`src/rtl/mult_pkg.sv`:
```
// Shared definitions for the pipelined multi-lane multiplier: default sizes,
// lane-slice offset helper and the default per-stage payload layout.
package mult_pkg;

  localparam int DEF_DATA_WIDTH = 16;
  localparam int DEF_LANES      = 4;

  // Low bit of lane `lane` in a vector packed with `width` bits per lane.
  function automatic int lane_lo(input int lane, input int width);
    return lane * width;
  endfunction

  // Per-stage payload at default sizes: one full-width product per lane.
  typedef logic [DEF_LANES-1:0][2*DEF_DATA_WIDTH-1:0] payload_t;

endpackage

```
`src/rtl/mult_pipe_stage.sv`:
```
// One elastic register stage: holds a valid bit and a data word, loads when
// downstream can take its content or when it is empty.
module mult_pipe_stage
  import mult_pkg::*;
#(
  parameter int WIDTH = 8
) (
  input  logic             clk,
  input  logic             rst_n,
  input  logic             flush,
  input  logic             adv_in,
  input  logic             v_in,
  input  logic [WIDTH-1:0] d_in,
  output logic             adv_out,
  output logic             v_out,
  output logic [WIDTH-1:0] d_out
);

  logic             v_reg;
  logic [WIDTH-1:0] d_reg;

  // An empty stage may always load, which lets bubbles collapse.
  assign adv_out = adv_in | ~v_reg;
  assign v_out   = v_reg;
  assign d_out   = d_reg;

  always_ff @(posedge clk or negedge rst_n) begin
    if (!rst_n) begin
      v_reg <= 1'b0;
      d_reg <= '0;
    end else begin
      if (flush)
        v_reg <= 1'b0;
      else if (adv_out)
        v_reg <= v_in;
      if (adv_out && v_in)
        d_reg <= d_in;
    end
  end

endmodule

```
`src/rtl/mult_pipe.sv`:
```
// Multi-lane pipelined integer multiplier with valid/ready flow control,
// per-beat signed/unsigned mode, bubble collapsing and synchronous flush.
module mult_pipe
  import mult_pkg::*;
#(
  parameter int DATA_WIDTH = 16,
  parameter int LANES      = 4,
  parameter int LATENCY    = 3
) (
  input  logic                          clk,
  input  logic                          rst_n,
  input  logic                          flush,
  input  logic                          in_valid,
  output logic                          in_ready,
  input  logic                          in_signed,
  input  logic [LANES*DATA_WIDTH-1:0]   opa,
  input  logic [LANES*DATA_WIDTH-1:0]   opb,
  output logic                          out_valid,
  input  logic                          out_ready,
  output logic [2*LANES*DATA_WIDTH-1:0] out_data,
  output logic                          busy
);

  localparam int PW = 2 * LANES * DATA_WIDTH;

  logic [LANES-1:0][2*DATA_WIDTH-1:0] prod;
  logic [LATENCY-1:0]                 v;
  logic [PW-1:0]                      d [LATENCY];
  // adv[k] = stage k may load; adv[LATENCY] is the downstream acceptance.
  logic                               adv [LATENCY+1];

  genvar gi;
  generate
    for (gi = 0; gi < LANES; gi++) begin : g_lane
      localparam int LO = lane_lo(gi, DATA_WIDTH);
      logic [DATA_WIDTH-1:0]   a;
      logic [DATA_WIDTH-1:0]   b;
      logic [2*DATA_WIDTH-1:0] a_ext;
      logic [2*DATA_WIDTH-1:0] b_ext;
      assign a     = opa[LO +: DATA_WIDTH];
      assign b     = opb[LO +: DATA_WIDTH];
      // Extending both operands to the full product width makes the low
      // 2*DATA_WIDTH bits of a plain multiply exact in either mode.
      assign a_ext = {{DATA_WIDTH{in_signed & a[DATA_WIDTH-1]}}, a};
      assign b_ext = {{DATA_WIDTH{in_signed & b[DATA_WIDTH-1]}}, b};
      assign prod[gi] = a_ext * b_ext;
    end

    assign adv[LATENCY] = out_ready;

    for (gi = 0; gi < LATENCY; gi++) begin : g_stage
      logic          v_in;
      logic [PW-1:0] d_in;
      if (gi == 0) begin : g_first
        assign v_in = in_valid;
        assign d_in = prod;
      end else begin : g_rest
        assign v_in = v[gi-1];
        assign d_in = d[gi-1];
      end

      mult_pipe_stage #(
        .WIDTH (PW)
      ) u_stage (
        .clk     (clk),
        .rst_n   (rst_n),
        .flush   (flush),
        .adv_in  (adv[gi+1]),
        .v_in    (v_in),
        .d_in    (d_in),
        .adv_out (adv[gi]),
        .v_out   (v[gi]),
        .d_out   (d[gi])
      );
    end
  endgenerate

  assign in_ready  = adv[0] & ~flush;
  assign out_valid = v[LATENCY-1];
  assign out_data  = d[LATENCY-1];
  assign busy      = |v;

endmodule

```
`config.mk`:
```
export PLATFORM = asap7
export DESIGN_NAME = mult_pipe
export DESIGN_NICKNAME = d
export VERILOG_FILES = /design/src/rtl/mult_pkg.sv /design/src/rtl/mult_pipe_stage.sv /design/src/rtl/mult_pipe.sv
export SDC_FILE = /design/constraint.sdc
export NUM_CORES = 2
export LEC_CHECK = 0
export BUFFER_PORTS_ARGS = -buffer_cell BUFx4_ASAP7_75t_R
export CORE_MARGIN = 3
export CORE_UTILIZATION = 45
export CORNER = TC
export CTS_CLUSTER_SIZE = 28
export DETAILED_ROUTE_END_ITERATION = 10
export GPL_TIMING_DRIVEN = 0
export SYNTH_ARGS = -nofsm -noshare
export SYNTH_HDL_FRONTEND = slang
export SYNTH_SLANG_ARGS = --single-unit
```
`constraint.sdc`:
```
# times in ps, capacitances in fF
create_clock -name clk -period 1240 [get_ports clk]
set_input_delay 62 -clock clk [delete_from_list [all_inputs] [get_ports clk]]
set_output_delay 62 -clock clk [all_outputs]
set_load 1 [all_outputs]
```
# After elaboration in Yosys (flattened, before gate mapping)
# Index checks and enable logic that the tools add are counted.
# W data, S select, Z words.
dict set report op_classes {
  n_bitwise 16
  muxes 6
  multipliers 4
  reduce_logical 7
}
# cell n
set ops {}
lappend ops {{$mul A17 B17 Y32} 4}
lappend ops {{$and A1 B1 Y1} 9}
lappend ops {{$mux W1} 6}
lappend ops {{$reduce_bool A2 Y1} 3}
lappend ops {{$not A1 Y1} 4}
lappend ops {{$logic_and A1 B1 Y1} 3}
lappend ops {{$or A1 B1 Y1} 3}
lappend ops {{$reduce_or A3 Y1} 1}
dict set report totals {
  inputBits 134
  out_inout_bits 131
  register_bits 387
  elab_cells 39
}

# Longest topological paths before layout
dict set report depth {
  word_depth 6
  ltp_mapped 29
  mapped_depth_nobuf 27
}

# Hierarchy
# Synthesis repeated with hierarchy kept, for this count alone.
dict set report unflattened {
  cells_unflattened 7541
  area_unflattened_um2 879.174
}
# module instances cells_each seq_area_each_um2 area_each_um2
set by_module_without_submodules {}
lappend by_module_without_submodules {mult_pipe 1 5813 0.000 613.847}
lappend by_module_without_submodules {mult_pipe_stage 3 576 48.901 88.442}

# Worst setup path after synthesis
# No wires, ideal clock.
dict set report synth_timing {
  kind {in2reg}
  from {input port opa[16]}
  to {register g_stage[0].u_stage.d_reg[63]}
  setup_slack_ps 266.0
  required_time_ps 1221.2
  n_path_buf 3
  setup_time_ps 18.8
  t_arrival_ps 955.2
  path_stages 26
  cell_sequence {BUFx2 -> BUFx2 -> BUFx2 -> AND2x2 -> FAx1 -> INVx1 -> FAx1 -> NOR2x1 -> FAx1 -> XOR2x2 -> FAx1 -> INVx1 -> FAx1 -> MAJx2 -> MAJx2 -> OA21x2 -> AO21x1 -> AO221x1 -> AO211x2 -> AND5x1 -> OA22x2 -> AOI211x1 -> MAJx2 -> MAJx2 -> XNOR2x2 -> OA21x2}
}
dict set report synth_via {
  elab_chain_cells 1
}
# element line
set synth_lines {}
lappend synth_lines {{start: declaration} mult_pipe.sv:16} ;# input logic [LANES*DATA_WIDTH-1:0] opa,
lappend synth_lines {{$mul A17 B17 Y32} mult_pipe.sv:46} ;# assign prod[gi] = a_ext * b_ext;
lappend synth_lines {{end signal: assignment} mult_pipe_stage.sv:37} ;# d_reg <= d_in;
lappend synth_lines {{end: declaration} mult_pipe_stage.sv:20} ;# logic [WIDTH-1:0] d_reg;
# Every way passes these cells.
# A chain may end at the register's enable or synchronous reset.

# Final worst setup path
dict set report layout_timing {
  from {input port in_signed}
  to {register g_stage[0].u_stage.d_reg[63]}
}
dict set report layout_via {
  elab_chain_cells 2
  word_cells_on_any_way 3
  classes_between {mul: 1; bitwise: 2}
}
# element line
set layout_lines {}
lappend layout_lines {{start: declaration} mult_pipe.sv:15} ;# input logic in_signed,
lappend layout_lines {{$and A1 B1 Y1 (on tied branches)} {mult_pipe.sv:44, mult_pipe.sv:45}}
lappend layout_lines {{$mul A17 B17 Y32 *} mult_pipe.sv:46}
# Mark *: on every way between the ends. The rest lies on a longest branch, timed or not.

==> results.md <==
- DRT Wirelength: 21700 µm
- Psw: 3520 µW
- Layout overhead on the synthesized area: 7.64%
- Grt total ovfl: 0
- Synth unique cells: 45
- Switching share of power: 45.1%
- Final core occ: 48.9%
- Vias in the first global route: around 55000
- Tot Pwr: 7810 µW
- Synth Register Bits: 387
- Worst hold path type: primary input to flop
- Post-cts gate resize count: 0
- CTS Buf Count: 24
- P per Cell Area: around 8500 nW/µm²
- Average wire per standard cell: 2.61 µm
- Avg Vias per Cell: 7.00
- H-tree lvl count: 1
- Core area: 1880 µm²
- Logic pwr share: 86.1%
- DR DRC count: 0
- ANT cells: 0
- DP Area: 903 µm²
- Initial DRT Pass Iterations: 4
- Async S/R FF share, synth: 100%
- Leading area contributor after synthesis: FAx1
- First-iteration detailed-routing DRC count: 1467
- Synth Cell Area: between 800 and 900 µm²
- # hold bufs at CTS: 5
- CP required: 1312 ps
- Final Max Slew Viols: 0
- Site Rows: between 150 and 200
- Status: finished clean
- Count leader, synth: INVx1
- Max-slew headroom: 2.96%
- Share of layout cells above drive strength 1: 39.9%
- Largest net degree at the start of global routing: 111
- Crit end category: flop
- Clock slew at reported path FFs: 17 ps
- Clk network pwr share: 4.8%
- Int Pwr: between 4000 and 5000 µW
- Worst-Margin Slew: a little over 300 ps
- Nets: 8922
- PortBufs: 203
- Flop2flop setup slack: 783 ps
- Fin crit share: 92.1%
- Synth Area per Inst: 0.118 µm²
- Setup TNS: 0 ps
- DR vias: slightly below 60000
- Die height: 49.5 µm
- Critical path peak fanout: 10
- Final GP Congestion: between 0.6 and 0.7
- VDD IR max: 0.00605 V
- DP HPWL: 18300 µm
- First-pass GRT wire length: approximately 32000 µm
- Flop pwr share: 9.1%
- CTS max path bufs: 3
- Skew final: 8.82 ps
- Die Area: 2450 µm²
- Min Hold Slack: approximately 9.7 ps
- Critical path startpoint category: primary input
- Fmax: 876 MHz
- Most used flip-flop cell after synthesis: DFFASRHQNx1
- Dominant cells by area after synthesis: FAx1 22%, DFFASRHQNx1 17%, AND2x2 11%
- Final hold viol count: 0
- Fin crit period: 1142 ps
- Cell count after synthesis: 7247
- Worst skew pair latency: between 80 and 90 ps
- IO Count: ~270
- Ys Warns: 1
- WS Path Type: primary input to flop
- CTS tree: done
- Max-cap check violation count: 0
- CP arrival: between 1000 and 1500 ps
- Final setup fails: 0
- RSZ-0062 raised after global routing: false
- Fill cell count: 10400
- Share of the synthesized area in the top cell type: 22.0%
- Total GRT Usage: between 10% and 20%
- Initial core utilization: 45.4%
- Clk sinks: 387
- Post-CTS setup buffer count: 0
- Seq/Total Area, Yosys: 17.2%
- Final Cell Area: 918 µm²
- Antenna Nets Post-Route: 0
- CTS Root Cell: BUFx16f
- Leak: 0.644 µW
- Die X-Extent: 49.5 µm
- Commonest cells post-synth: 1729 x INVx1, 1086 x AND2x2, 918 x FAx1
-- sequential cells by signal (all words and copies together), names as in the netlist --
name                   count
g_stage.u_stage.d_out    384
g_stage.u_stage.v_out      3
-- placed cells by master (no fill, tap or decap), types with 118 or more instances in the layout --
cell type	instances
AND2x2	1086
AND3x1	133
AO21x1	118
AOI21x1	167
BUFx2	389
BUFx4	202
DFFASRHQNx1	387
FAx1	918
INVx1	1729
MAJx2	197
NAND2x1	498
NOR2x1	191
OA21x2	313
TIEHIx1	387
XNOR2x2	497
XOR2x2	186
-- power by group through the flow --
stage / registers (µW) / clock network, µW / logic (µW)
6_report: 713 / 371 / 6730
5_1_grt: 721 / 385 / 7070
3_5_place_dp: 722 / 0 / 6750
3_3_place_gp: 725 / 0 / 6710
4_1_cts: 713 / 374 / 6760
2_1_floorplan: 707 / 0 / 6090
-- critical path, stage by stage --
cell	delay [ps]
BUFx2	40
BUFx2	65
BUFx2	69
BUFx2	61
BUFx2	65
AND3x1	48
INVx1	16
FAx1	107
FAx1	59
INVx1	21
FAx1	61
INVx1	26
FAx1	45
INVx1	20
FAx1	42
INVx1	19
FAx1	72
XOR2x2	53
NAND2x1	17
OR3x1	31
OA21x2	17
OA211x2	36
AOI211x1	23
MAJx2	32
MAJx2	24
XNOR2x2	34
OA21x2	24
-- stage by stage --
stage | std cells | setup WS (ps)
after detailed placement | 8240 | 2.81
final | 8289 | 97.8
after global routing | 8289 | 53.6
after floorplan | 7633 | 266
after CTS | 8289 | 89.1
after global placement | 8237 | 1.30
-- kinds of logic (layout without fill, tap and decap cells) --
kind of cell	count (synthesis)	after routing	synth area share [%]
xor+xnor	689	689	13.0
buf+inv	2121	2376	12.3
flops	387	387	17.2
simple gates	2150	2150	22.4
other cells	1	387	0.00513
fa+ha+maj	1115	1115	25.0
compound gates	784	784	10.2
-- routing by layer --
| layer | GRT usage [%] | vias to the layer above | routed length, µm |
|---|---|---|---|
| M1 | - | 20200 | - |
| M4 | 2.67 | 302 | 2270 |
| M7 | 0 | - | 0 |
| M3 | 22.8 | 3179 | 11100 |
| M2 | 23.5 | 34400 | 7570 |
| M6 | 0 | 0 | 0 |
| M5 | 1.90 | 2 | 697 |
-- area by class of cell --
cell class | count | area [µm²] | area share (%)
buffer | 392 | 28.9 | 3.15
clock buffer | 33 | 11.9 | 1.30
clock inverter | 11 | 2.10 | 0.229
inverter | 1729 | 75.6 | 8.24
multi-input combinational | 4738 | 601 | 65.5
sequential | 387 | 147 | 16.0
tap | 401 | 11.7 | 1.27
tie | 387 | 16.9 | 1.84
timing repair buffer | 211 | 22.5 | 2.45
-- path summary, 6_finish.rpt --
check | from | endpoint | depth (start not counted)
min in group asynchronous | rst_n | g_stage[2].u_stage.d_out[55]$_DFFE_PN0P_ | 4
hold reg to reg | g_stage[0].u_stage.d_out[6]$_DFFE_PN0P_ | g_stage[0].u_stage.d_out[6]$_DFFE_PN0P_ | 1
max in group asynchronous | rst_n | g_stage[2].u_stage.d_out[107]$_DFFE_PN0P_ | 6
setup / recovery | in_signed | g_stage[0].u_stage.d_out[63]$_DFFE_PN0P_ | 27
hold / removal | flush | g_stage[2].u_stage.v_out$_DFFE_PN0P_ | 3
setup reg to reg | g_stage[2].u_stage.v_out$_DFFE_PN0P_ | g_stage[0].u_stage.d_out[2]$_DFFE_PN0P_ | 7
Power figures use the tool's default switching activity.
